==> config.mk <==
export PLATFORM = asap7
export DESIGN_NAME = traffic_signal_monitor
export DESIGN_NICKNAME = d
export VERILOG_FILES = /design/src/rtl/traffic_signal_monitor.sv
export SDC_FILE = /design/constraint.sdc
export NUM_CORES = 1
export LEC_CHECK = 0
export BUFFER_PORTS_ARGS = -buffer_cell BUFx2_ASAP7_75t_R
export CAP_MARGIN = 30
export CORE_MARGIN = 2.5
export CORE_UTILIZATION = 45
export CORNER = TC
export CTS_CLUSTER_DIAMETER = 40
export DETAILED_ROUTE_END_ITERATION = 10
export GPL_ROUTABILITY_DRIVEN = 0
export PLACE_DENSITY = 0.66
export SLEW_MARGIN = 25
export SYNTH_ARGS = -nofsm -noshare
export SYNTH_HDL_FRONTEND = slang
export SYNTH_SLANG_ARGS = --single-unit
==> constraint.sdc <==
# times in ps, capacitances in fF
create_clock -name clk -period 420 [get_ports clk]
set_clock_uncertainty 5 [all_clocks]
set_input_delay 0 -clock clk [delete_from_list [all_inputs] [get_ports clk]]
set_output_delay 0 -clock clk [all_outputs]
set_load 1 [all_outputs]
==> src/rtl/traffic_signal_monitor.sv <==
// rtl/traffic_signal_monitor.sv - passive light-code checker for the two-road signal controller
// Decodes SA/SB into a phase, enforces order/exclusion/yellow dwell, latches first fault, counts cycles.
module traffic_signal_monitor #(
    parameter int YELLOW_CYCLES = 1,
    parameter int CNT_W         = 8
) (
    input  logic             clk,
    input  logic             reset_n,
    input  logic [1:0]       SA,
    input  logic [1:0]       SB,
    input  logic             clear_fault,
    output logic             running,
    output logic [1:0]       phase,
    output logic             fault,
    output logic [2:0]       fault_code,
    output logic [CNT_W-1:0] cycle_count
);

    typedef enum logic [1:0] {
        ST_INIT  = 2'd0,
        ST_RUN   = 2'd1,
        ST_FAULT = 2'd2
    } state_t;

    localparam logic [1:0] RED = 2'b00;
    localparam logic [1:0] YEL = 2'b01;
    localparam logic [1:0] GRN = 2'b10;
    localparam logic [1:0] BAD = 2'b11;
    localparam logic [3:0] W_YC = 4'(YELLOW_CYCLES);

    localparam logic [2:0] E_NONE     = 3'd0;
    localparam logic [2:0] E_CODE     = 3'd1;
    localparam logic [2:0] E_CONFLICT = 3'd2;
    localparam logic [2:0] E_ORDER    = 3'd3;
    localparam logic [2:0] E_Y_SHORT  = 3'd4;
    localparam logic [2:0] E_Y_LONG   = 3'd5;

    state_t           r_state;
    logic             r_running;
    logic [1:0]       r_phase;
    logic             r_fault;
    logic [2:0]       r_fault_code;
    logic [CNT_W-1:0] r_cycle_count;
    logic [3:0]       r_dwell;

    logic       w_bad_code;
    logic       w_legal;
    logic [1:0] w_sample;
    logic       w_change;
    logic       w_next_ok;
    logic       w_yellow;
    logic [2:0] w_err;
    logic [3:0] w_dwell_inc;

    always_comb begin
        w_legal  = 1'b1;
        w_sample = 2'd0;
        case ({SA, SB})
            {GRN, RED}: w_sample = 2'd0;
            {YEL, RED}: w_sample = 2'd1;
            {RED, GRN}: w_sample = 2'd2;
            {RED, YEL}: w_sample = 2'd3;
            default:    w_legal  = 1'b0;
        endcase
    end

    assign w_bad_code  = (SA == BAD) || (SB == BAD);
    assign w_change    = (w_sample != r_phase);
    assign w_next_ok   = (w_sample == r_phase + 2'd1);
    // P1 and P3 are the yellow phases; both have an odd phase code
    assign w_yellow    = r_phase[0];
    assign w_dwell_inc = (r_dwell == 4'hF) ? r_dwell : r_dwell + 4'd1;

    // Priority chain: encoding > conflict > order > yellow dwell
    always_comb begin
        w_err = E_NONE;
        if (w_bad_code) begin
            w_err = E_CODE;
        end else if (!w_legal) begin
            w_err = E_CONFLICT;
        end else if (r_state == ST_RUN) begin
            if (w_change && !w_next_ok) begin
                w_err = E_ORDER;
            end else if (w_yellow && w_change && (r_dwell < W_YC)) begin
                w_err = E_Y_SHORT;
            end else if (w_yellow && !w_change && (r_dwell == W_YC)) begin
                w_err = E_Y_LONG;
            end
        end
    end

    always_ff @(posedge clk or negedge reset_n) begin
        if (!reset_n) begin
            r_state       <= ST_INIT;
            r_running     <= 1'b0;
            r_phase       <= 2'd0;
            r_fault       <= 1'b0;
            r_fault_code  <= E_NONE;
            r_cycle_count <= '0;
            r_dwell       <= 4'd0;
        end else begin
            case (r_state)
                ST_INIT: begin
                    if (w_err != E_NONE) begin
                        r_state      <= ST_FAULT;
                        r_fault      <= 1'b1;
                        r_fault_code <= w_err;
                    end else begin
                        r_phase <= w_sample;
                        if (w_sample == 2'd0) begin
                            r_state   <= ST_RUN;
                            r_running <= 1'b1;
                            r_dwell   <= 4'd1;
                        end
                    end
                end
                ST_RUN: begin
                    if (w_err != E_NONE) begin
                        r_state      <= ST_FAULT;
                        r_running    <= 1'b0;
                        r_fault      <= 1'b1;
                        r_fault_code <= w_err;
                    end else if (w_change) begin
                        r_phase <= w_sample;
                        r_dwell <= 4'd1;
                        if (r_phase == 2'd3 && w_sample == 2'd0) begin
                            r_cycle_count <= r_cycle_count + CNT_W'(1);
                        end
                    end else begin
                        r_dwell <= w_dwell_inc;
                    end
                end
                ST_FAULT: begin
                    // the sample on the clearing edge is discarded
                    if (clear_fault) begin
                        r_state      <= ST_INIT;
                        r_fault      <= 1'b0;
                        r_fault_code <= E_NONE;
                    end
                end
                default: begin
                    r_state   <= ST_INIT;
                    r_running <= 1'b0;
                    r_fault   <= 1'b0;
                end
            endcase
        end
    end

    assign running     = r_running;
    assign phase       = r_phase;
    assign fault       = r_fault;
    assign fault_code  = r_fault_code;
    assign cycle_count = r_cycle_count;

endmodule

Word level (Yosys, flattened, before mapping)
Index checks and enable logic that the tools add are counted.

word-level totals
  flip-flop bits (word level) = 21
  input bits = 7
  output and inout bits = 15
  logic and storage cells = 91

operators by class
  add/subtract/negate cells = 3
  order comparisons = 1
  eq/ne operators = 22
  muxes and demuxes = 33
  bitwise operators = 2
  reduce and logical (&&, ||, !) cells = 23

operators by type and width
  cell                                                                  count
  3-bit two-way mux                                                     8
  4-bit two-way mux                                                     5
  2-bit two-way mux                                                     7
  2-bit one-hot mux with 3 select lines                                 2
  4-bit AND reduction                                                   3
  2-bit != test, second input constant                                  5
  8-bit by 1-bit adder with 8-bit output, second input constant         1
  2-bit == test, second input constant                                  4
  4-bit by 1-bit == test with 1-bit output, second input constant       2
  4-bit == test, second input constant                                  2
  4-bit one-hot mux with 2 select lines                                 1
  1-bit logical AND                                                     6
  1-bit two-way mux                                                     6
  3-bit != test, second input constant                                  2
  3-bit one-hot mux with 2 select lines                                 1
  3-bit AND reduction                                                   2
  5-bit AND reduction                                                   1
  4-bit by 1-bit adder with 4-bit output, second input constant         1
  4-bit by 2-bit == test with 1-bit output, second input constant       1
  4-bit by 3-bit == test with 1-bit output, second input constant       1
  2-bit zero test                                                       2
  4-bit by 1-bit < comparator with 1-bit output, second input constant  1
  2-bit by 1-bit != test with 1-bit output, second input constant       2
  2-bit one-hot mux with 2 select lines                                 1
  other kinds (14)                                                      17

Depth between registers and ports, before layout
Gate-level depths: netlist of the first run.

  depth in word-level cells = 15
  mapped depth = 9
  depth with buffers taken out = 7

Worst setup path after synthesis of the first run
Ideal clock, no wire load.

  kind = register -> register
  start point = register r_state[0]
  end point = register r_dwell[2]
  library setup time = 28.3 ps
  data arrival time = 319.2 ps
  data required time = 386.7 ps
  path slack = 67.5 ps
  stages on the path, launching flop included = 9
  buffers on the path = 1
  period minus slack after synthesis = 352.5 ps
  cell sequence = DFFASRHQNx1 > INVx1 > NAND2x1 > OR5x2 > OA211x2 > OA31x2 > BUFx6f > OA211x2 > OAI22x1

between the ends
  word-level cells in the longest chain between the ends = 7
  elaborated cells between the ends (all ways) = 13
  classes of those cells = eq/ne (5); mux (4); reduce/logical (4)

ends and longest elaborated chain
  what                                      RTL line  source
  start: declaration                        38        state_t r_state;
  start signal: assignment                  94        r_state <= ST_INIT;
  start signal: assignment                  105       r_state <= ST_FAULT;
  start signal: assignment                  111       r_state <= ST_RUN;
  2-bit by 1-bit == test with 1-bit output  81, 102
  3-bit two-way mux                         81        end else if (r_state == ST_RUN) begin
  3-bit two-way mux                         79        end else if (!w_legal) begin
  3-bit two-way mux                         77        if (w_bad_code) begin
  3-bit nonzero test                        104, 118
  2-bit != test (no source line)            --
  5-bit AND reduction (no source line)      --
  end signal: assignment                    130       r_dwell <= w_dwell_inc;
  end: declaration                          44        logic [3:0] r_dwell;

Several ways; a longest one is shown, not always the timed one.
A chain may end at the register's enable or synchronous reset.

Worst setup path in the final report of the first run
  start point = register r_state[0]
  end point = register r_dwell[1]

The elaborated chain is that of the path after synthesis.

==> results_dict.tcl, run 1 <==
set metrics [dict create \
    status "finished, violations left" \
    violations "negative hold slack" \
    routed_wl_um 450 \
    synth_warnings 1 \
    die_y_um 12.1 \
    postSynth.asyncResetShare_pct 100 \
    worstMarginPinSlew_ps 91.8 \
    hold_viol_final 11 \
    setup_viol 0 \
    irDropWorstVdd_v 0.00180 \
    ys_ff_latch 21 \
    syn_inst 164 \
    grt_pass1_vias 1568 \
    clockBufferDepth 2 \
    crit_top_cell "OA211x2" \
    die_area_um2 147 \
    p_int_mw 0.125 \
    nets 218 \
    drv_cap 0 \
    netSwitchingPower_mw 0.0969 \
    synth_area_leader_cell "DFFASRHQNx1" \
    worstSetupStartpointType "flop" \
    hold_class "input port to asynchronous set/reset pin" \
    dr.pass1.iters 2 \
    cts_buffers 3 \
    num_antenna_cells 0 \
    hpwl_um 369 \
    swShare_pct 43.7 \
    cts_setup_buffers 0 \
    critical_path_arrival_ps 408 \
    drt_iter0_drc 46 \
    synth_top_cell_area_share_pct 34.9 \
    vias 1610 \
    grt_max_degree 22 \
    fp.dieW_um 12.1 \
    cp-end-kind "flop" \
    io_pins 22 \
    slowest_delay_ps 78 \
    synth_area_leaders "DFFASRHQNx1, OR3x1, INVx1" \
    overflow 0 \
    ys.flop_type "DFFASRHQNx1" \
    leakage_nw 17.7 \
    clkSlewWorstSetupHoldPaths_ps 37 \
    max-slew-margin-rel_pct 71.3 \
    crit_type "flop to flop" \
    crit_path_max_fanout 11 \
    start_util_pct 47.8 \
    crit_path_top_delay_cell "DFFASRHQNx1" \
    powerDensity_mw_per_mm2 8390 \
    syn2layout_area_growth_pct 15.7 \
    mostFrequentLayoutCell "BUFx2" \
    critPathTopFamily "compound AO/OA/AOI/OAI gates" \
    yosysSeqAreaShare_pct 34.9 \
    fmax_mhz 2610 \
    pwr-share-clk_pct 12.7 \
    fp-row-count 25 \
    cts_root_buf "BUFx2" \
    avgSynthCellArea_um2 0.139 \
    final_core_utilization_pct 55.3 \
    grt_use_total_pct 3.81 \
    required_ps 445 \
    insertion_delay_ps 49 \
    timing.final.crit_share_pct 91.3 \
    io_buffers 21 \
    viasPerCell 6.19 \
    crit_buf_inv 1 \
    layout_common_cells "BUFx2, INVx1, DFFASRHQNx1, TIEHIx1, OR3x1" \
    fin_setup_tns_ps 0 \
    coreArea_um2 47.7 \
    htreeDepth 1 \
    fin_crit_ps 383 \
    grt_pass1_wl_um 755 \
    rsz0062_at_grt "false" \
    wl_per_cell_um 1.73 \
    power_frac_seq_pct 37.1 \
    synth_area_um2 22.8 \
    cp_cell_sequence "INVx1 -> NAND2x1 -> OR5x2 -> OA211x2 -> OA31x2 -> OA211x2 -> OAI22x1" \
    cts.sinks 21 \
    drc 0 \
    p_comb_share_pct 50.2 \
    cts_tree "built" \
    antenna_left 0 \
    drive_above_1_share_pct 34.8 \
    holdWs_ps -0.555 \
    slew_violations 0 \
    synth.distinct_cells 40 \
]
worst min-delay path, cell delays in order:
cell	delay, ps
BUFx2	13
BUFx2	16
BUFx2	16
BUFx2	48
power groups by stage:
stage / sequential [mW] / clock [mW] / combinational [mW]
final: 0.0822 / 0.0282 / 0.111
after global routing: 0.0835 / 0.0301 / 0.117
after CTS: 0.0824 / 0.0283 / 0.112
after detailed placement: 0.0842 / 0 / 0.111
after global placement: 0.0837 / 0 / 0.109
after floorplan: 0.0741 / 0 / 0.103
synthesized netlist by cell type (all sizes together) (3+ instances only):
library cell	number
OR5	3
XNOR2	6
BUF	8
OA211	4
INV	25
OR4	3
AO31	3
AO21	5
AO32	3
NOR2	10
AOI21	5
DFFASRHQN	21
AND4	3
OR3	15
NAND2	10
OAI22	5
OA21	6
OR2	8
AND3	5
cell type report:
class                      count  area (um^2)
fill                         280         21.3
multi-input combinational    109         12.5
sequential                    21         7.96
timing repair buffer          30         2.20
tap                           50         1.46
inverter                      25         1.11
tie                           21        0.919
clock buffer                   4        0.292
metrics by stage:
| stage | hold WS (ps) | setup slack [ps] | total power [mW] | cells | instance area (um^2) |
|---|---|---|---|---|---|
| finish | -0.555 | 36.5 | 0.222 | 260 | 26.4 |
| global route | 0.285 | 28.9 | 0.231 | 260 | 26.4 |
| CTS | 0.293 | 41.9 | 0.223 | 259 | 26.3 |
| detailed placement | 13.3 | 42.5 | 0.195 | 248 | 25.5 |
| global placement | 12.5 | 51.2 | 0.193 | 248 | 25.5 |
| floorplan | -26.2 | 67.5 | 0.178 | 184 | 23.7 |
sequential cells by signal, summed over array words and instances (netlist names):
signal,flops
r_state,2
running,1
r_dwell,4
fault,1
cycle_count,8
fault_code,3
phase,2
cell families after synthesis:
group / after synthesis / synth area share [%]
buf+inv: 33 / 10.3
other cells: 1 / 0.192
flops: 21 / 34.9
compound gates: 40 / 23.2
simple gates: 62 / 26.4
xor+xnor: 7 / 4.98
path summary, 6_finish.rpt:
kind | startpoint | end | slack, ps | cells past startpoint
hold reg to reg | fault_code[0] | fault_code[0] | 51 | 1
setup reg to reg | r_state[0] | r_dwell[1] | 37 | 7
max in group asynchronous | reset_n | phase[0] | 385 | 4
setup / recovery | r_state[0] | r_dwell[1] | 37 | 7
min in group clk | SA[0] | phase[1] | 2 | 4
hold / removal | reset_n | cycle_count[2] | -0.6 | 4
per-layer routing:
metal  global-route usage, %  vias to the layer above  wire [um]
M1                         -                      635          -
M2                      7.87                      895        168
M3                      7.78                       68        228
M4                      1.36                       12         40
M5                      1.45                        0         12
M6                         0                        0          0
M7                         0                        -          0
timing repair:
action                                 CTS  global route
hold buffers                             7             1
endpoints found under the hold margin   25             1
gates resized for setup                  0             0
Power figures use the tool's default switching activity.
==> inputs of run 2 (changes only) <==
--- a/config.mk
+++ b/config.mk
@@ -8,12 +8,12 @@
 export BUFFER_PORTS_ARGS = -buffer_cell BUFx2_ASAP7_75t_R
 export CAP_MARGIN = 30
 export CORE_MARGIN = 2.5
-export CORE_UTILIZATION = 45
+export CORE_UTILIZATION = 58
 export CORNER = TC
 export CTS_CLUSTER_DIAMETER = 40
 export DETAILED_ROUTE_END_ITERATION = 10
 export GPL_ROUTABILITY_DRIVEN = 0
-export PLACE_DENSITY = 0.66
+export PLACE_DENSITY = 0.81
 export SLEW_MARGIN = 25
 export SYNTH_ARGS = -nofsm -noshare
 export SYNTH_HDL_FRONTEND = slang
==> run 2 against run 1 <==
Effect of this change: the flow still finishes with violations (negative hold slack); register-to-register slack improved by 2 ps; largest power group unchanged; global-route usage up 0.31 points; combinational power about the same; setup slack improved by 1.9 ps; sequential power barely moved; fmax rose by 0.50%; largest cell class unchanged.
==> results_dict.tcl, run 2 (synthesis results as in run 1) <==
set metrics [dict create \
    required_ps 443 \
    coreArea_um2 36.9 \
    grt.busiest_layer "M2" \
    wl_m4_um 45 \
    rsz0062_at_grt "false" \
    setup.worst_path.end "r_dwell[1]" \
    gr-usage-m2_pct 9.40 \
    critical_path_arrival_ps 405 \
    cts.sinks 21 \
    io_pins 22 \
    holdWs_ps -0.794 \
    setup_viol 0 \
    rr_startpoint "r_state[0]" \
    grt_pass1_vias 1490 \
    clockBufferDepth 2 \
    final_core_utilization_pct 71.1 \
    dr.pass1.iters 3 \
    mostFrequentLayoutCell "BUFx2" \
    fp-row-count 22 \
    slew_violations 0 \
    htreeDepth 1 \
    route.m3.wl_um 210 \
    cts_setup_buffers 0 \
    pwr-share-clk_pct 12.6 \
    rr_endpoint "r_dwell[1]" \
    grt.m4_usage_pct 1.67 \
    cts_root_buf "BUFx2" \
    hold_viol_final 6 \
    irDropWorstVdd_v 0.00289 \
    p_int_mw 0.125 \
    multiInputGateArea_um2 12.5 \
    drive_above_1_share_pct 34.8 \
    drv_cap 0 \
    p_comb_share_pct 50.3 \
    timing.final.crit_share_pct 90.8 \
    violations "negative hold slack" \
    status "finished, violations left" \
    crit_path_max_fanout 11 \
    m3_usage_pct 8.03 \
    netSwitchingPower_mw 0.0959 \
    vias 1642 \
    insertion_delay_ps 48 \
    cts_buffers 3 \
    fmax_mhz 2620 \
    drt_iter0_drc 60 \
    reg2regPathDepth 7 \
    cts_tree "built" \
    routed_wl_um 428 \
    swShare_pct 43.5 \
    overflow 0 \
    start_util_pct 61.9 \
    worstMarginPinSlew_ps 90.0 \
    cp-end-kind "flop" \
    antenna_left 0 \
    viasPerCell 6.46 \
    regToRegSetupSlack_ps 38 \
    max-slew-margin-rel_pct 71.9 \
    num_antenna_cells 0 \
    regArea_um2 7.96 \
    die_area_um2 127 \
    crit_type "flop to flop" \
    drc 0 \
    layout_common_cells "BUFx2, INVx1, DFFASRHQNx1, TIEHIx1, OR3x1" \
    hold_class "input port to asynchronous set/reset pin" \
    nFillCells 189 \
    hpwl_um 349 \
    io_buffers 21 \
    powerDensity_mw_per_mm2 8410 \
    wl_per_cell_um 1.69 \
    fin_setup_tns_ps 0 \
    clkSlewWorstSetupHoldPaths_ps 37 \
    syn2layout_area_growth_pct 14.9 \
    grt_use_total_pct 4.12 \
    worstSetupStartpointType "flop" \
    power_frac_seq_pct 37.1 \
    grt_pass1_wl_um 689 \
    die_y_um 11.3 \
    fin_crit_ps 382 \
    nets 218 \
    wl_m2_um 165 \
    leakage_nw 17.7 \
    setup.worst_path.start "r_state[0]" \
    fp.dieW_um 11.3 \
    grt_max_degree 22 \
    largest_reg_flops 8 \
]
## run 2: cell counts in the layout (fill, tap and decap cells not counted)
Identical to the previous run, type by type.
## run 2: repair_timing
item | 4_1_cts | 5_1_grt
endpoints found under the hold margin | 24 | 1
hold buffers | 7 | 1
resized for setup | 0 | 0
## run 2: stage by stage
stage | hold WS, ps | power [mW] | instance area, um^2 | worst slack (ps) | instances
detailed placement | 12.1 | 0.194 | 25.4 | 47.0 | 242
floorplan | -26.2 | 0.178 | 23.7 | 67.5 | 184
global route | 0.611 | 0.230 | 26.2 | 33.3 | 254
CTS | 0.0740 | 0.222 | 26.2 | 43.2 | 253
global placement | 11.6 | 0.192 | 25.4 | 53.2 | 242
finish | -0.794 | 0.221 | 26.2 | 38.4 | 254
## run 2: power by group through the flow
stage,clock (mW),sequential [mW],combinational (mW)
floorplan,0,0.0741,0.103
global placement,0,0.0835,0.109
detailed placement,0,0.0838,0.110
CTS,0.0279,0.0820,0.112
global route,0.0297,0.0833,0.117
finish,0.0278,0.0819,0.111
## run 2: worst min path at each step
stage | start | slack (ps) | cells after the start | to
6_report | reset_n | -0.8 | 4 | cycle_count[1]
5_1_grt | SA[0] | 0.6 | 4 | fault_code[0]
2_1_floorplan | reset_n | -26 | 0 | cycle_count[0]
3_5_place_dp | reset_n | 12 | 1 | cycle_count[5]
4_1_cts | reset_n | 0.07 | 4 | cycle_count[5]
3_3_place_gp | reset_n | 12 | 1 | cycle_count[5]
## run 2: final cells by class
cell class / instances / area share (%)
clock buffer: 4 / 1.11
inverter: 25 / 4.22
multi-input combinational: 109 / 47.6
sequential: 21 / 30.3
tap: 44 / 4.89
tie: 21 / 3.50
timing repair buffer: 30 / 8.39
## run 2: critical path, cell delays in order (launching register included)
cell and delay (ps):
DFFASRHQNx1 78, INVx1 40, NAND2x1 31, OR5x2 55
OA211x2 40, OA31x2 48, OA211x2 49, OAI22x1 14
## run 2: routing by layer
metal / share of wire (%) / vias up
M1: - / 635
M2: 39 / 894
M3: 49 / 102
M4: 11 / 11
M5: 1.4 / 0
M6: 0 / 0
M7: 0 / -
==> inputs of run 3 (changes only) <==
==> constraint.sdc (replaced) <==
# times in ps, capacitances in fF
create_clock -name clk -period 380 [get_ports clk]
set_clock_uncertainty 5 [all_clocks]
set_input_delay 0 -clock clk [delete_from_list [all_inputs] [get_ports clk]]
set_output_delay 0 -clock clk [all_outputs]
set_load 1 [all_outputs]
==> run 3 against run 2 <==
Effect of this change: the run now ends clean; flip-flop and latch count unchanged; sequential share of layout area down 0.68 points; worst hold slack better by 2.2 ps; wire length up 5.8%; non-clock buffer count up 7; first-iteration DRC count down 15%; die area unchanged; clock power up 16%; register-to-register slack worse by 18 ps; design area up 2.3%; utilization up 1.6 points; total power up 15%; critical endpoint is now r_dwell[2].
==> results_dict.tcl, run 3 (synthesis results as in run 1) <==
set metrics [dict create \
    mostFrequentLayoutCell "BUFx2" \
    layout_common_cells "BUFx2, INVx1, DFFASRHQNx1, TIEHIx1, OR3x1" \
    vias 1689 \
    setup_ws_ps 20.4 \
    fp-row-count 22 \
    status "finished clean" \
    fin_setup_tns_ps 0 \
    rsz0062_at_grt "false" \
    grt_pass1_wl_um 735 \
    grt_pass1_vias 1589 \
    cts.sinks 21 \
    max-slew-margin-rel_pct 70.8 \
    num_antenna_cells 0 \
    cp-end-kind "flop" \
    fmax_mhz 2780 \
    setup.worst_path.start "phase[0]" \
    design_area_um2 26.8 \
    hold_depth 5 \
    io_buffers 21 \
    worstMarginPinSlew_ps 93.4 \
    coreArea_um2 36.9 \
    worstSetupStartpointType "flop" \
    final_core_utilization_pct 72.8 \
    viasPerCell 6.47 \
    syn2layout_area_growth_pct 17.6 \
    rr_startpoint "phase[0]" \
    dr.pass1.iters 2 \
    largest_reg_flops 8 \
    start_util_pct 61.9 \
    hold_class "input port to flop" \
    critical_path_arrival_ps 387 \
    hold_viol_final 0 \
    leakage_nw 18.7 \
    hpwl_um 365 \
    timing.final.crit_share_pct 94.6 \
    crit_type "flop to flop" \
    rr_endpoint "r_dwell[2]" \
    drc 0 \
    setup.worst_path.end "r_dwell[2]" \
    cts_setup_buffers 0 \
    nets 225 \
    regToRegSetupSlack_ps 20 \
    slew_violations 0 \
    die_area_um2 127 \
    cts_root_buf "BUFx2" \
    cts_tree "built" \
    drv_cap 0 \
    powerDensity_mw_per_mm2 9450 \
    cts_buffers 3 \
    required_ps 407 \
    io_pins 22 \
    irDropWorstVdd_v 0.00322 \
    grt_max_degree 22 \
    grt_use_total_pct 4.43 \
    post-place-ws_ps 23.7 \
    crit_path_max_fanout 11 \
    nFillCells 213 \
    placed_area_um2 25.8 \
    die_y_um 11.3 \
    drt_iter0_drc 51 \
    clockBufferDepth 2 \
    htreeDepth 1 \
    clkSlewWorstSetupHoldPaths_ps 39 \
    reg2regPathDepth 6 \
    antenna_left 0 \
    insertion_delay_ps 50 \
    regArea_um2 7.96 \
    wl_per_cell_um 1.74 \
    routed_wl_um 453 \
    multiInputGateArea_um2 12.5 \
    drive_above_1_share_pct 36.9 \
    fp.dieW_um 11.3 \
    setup_viol 0 \
    overflow 0 \
    fin_crit_ps 360 \
    holdWs_ps 1.45 \
]
[run 3: cell count changes in the layout (fill, tap and decap cells not counted)]
cell	change
BUFx3	+5
BUFx2	+1
INVx4	+1
[run 3: what timing repair did]
item | 4_1_cts | 5_1_grt
endpoints found under the hold margin | 26 | 0
hold buffers | 10 | 0
setup endpoints to repair | 0 | 0
gates resized for setup | 0 | 0
[run 3: how the worst min path moves through the flow]
stage | slack [ps] | startpoint | to
floorplan | -26 | reset_n | cycle_count[0]
global placement | 12 | reset_n | cycle_count[5]
detailed placement | 12 | reset_n | cycle_count[7]
CTS | 0.9 | SA[1] | phase[1]
global route | 2 | SA[1] | phase[1]
finish | 1 | clear_fault | fault
[run 3: where the power goes]
part	leakage, nW	internal (mW)	switching (mW)
registers	3.47	0.0715	0.0141
logic	14.9	0.0620	0.0737
clock network	0.307	0.00951	0.0227
[run 3: layout make-up]
type                            count  share of cell area, %
Multi-Input combinational cell    109                   46.5
Sequential cell                    21                   29.7
Timing Repair Buffer               37                   10.4
Tap cell                           44                   4.78
Inverter                           25                   4.13
Tie cell                           21                   3.42
Clock buffer                        3                  0.815
Clock inverter                      1                  0.326
[run 3: through the flow]
step | power [mW] | std cells
floorplan | 0.196 | 184
global placement | 0.219 | 247
detailed placement | 0.222 | 247
CTS | 0.255 | 261
global route | 0.264 | 261
finish | 0.254 | 261
[run 3: worst max-delay path, stage by stage, from the launching register on]
cell	delay, ps
DFFASRHQNx1	81
AO32x1	47
OR5x2	55
OA211x2	40
OA31x2	48
OA211x2	49
OAI22x1	13
[run 3: layer usage]
layer / part of all wire, % / track usage, % / wire length (um)
M5: 1.3 / 0.984 / 6
M4: 10 / 1.51 / 46
M2: 37 / 10.0 / 166
M6: 0 / 0 / 0
M7: 0 / 0 / 0
M3: 52 / 8.88 / 234
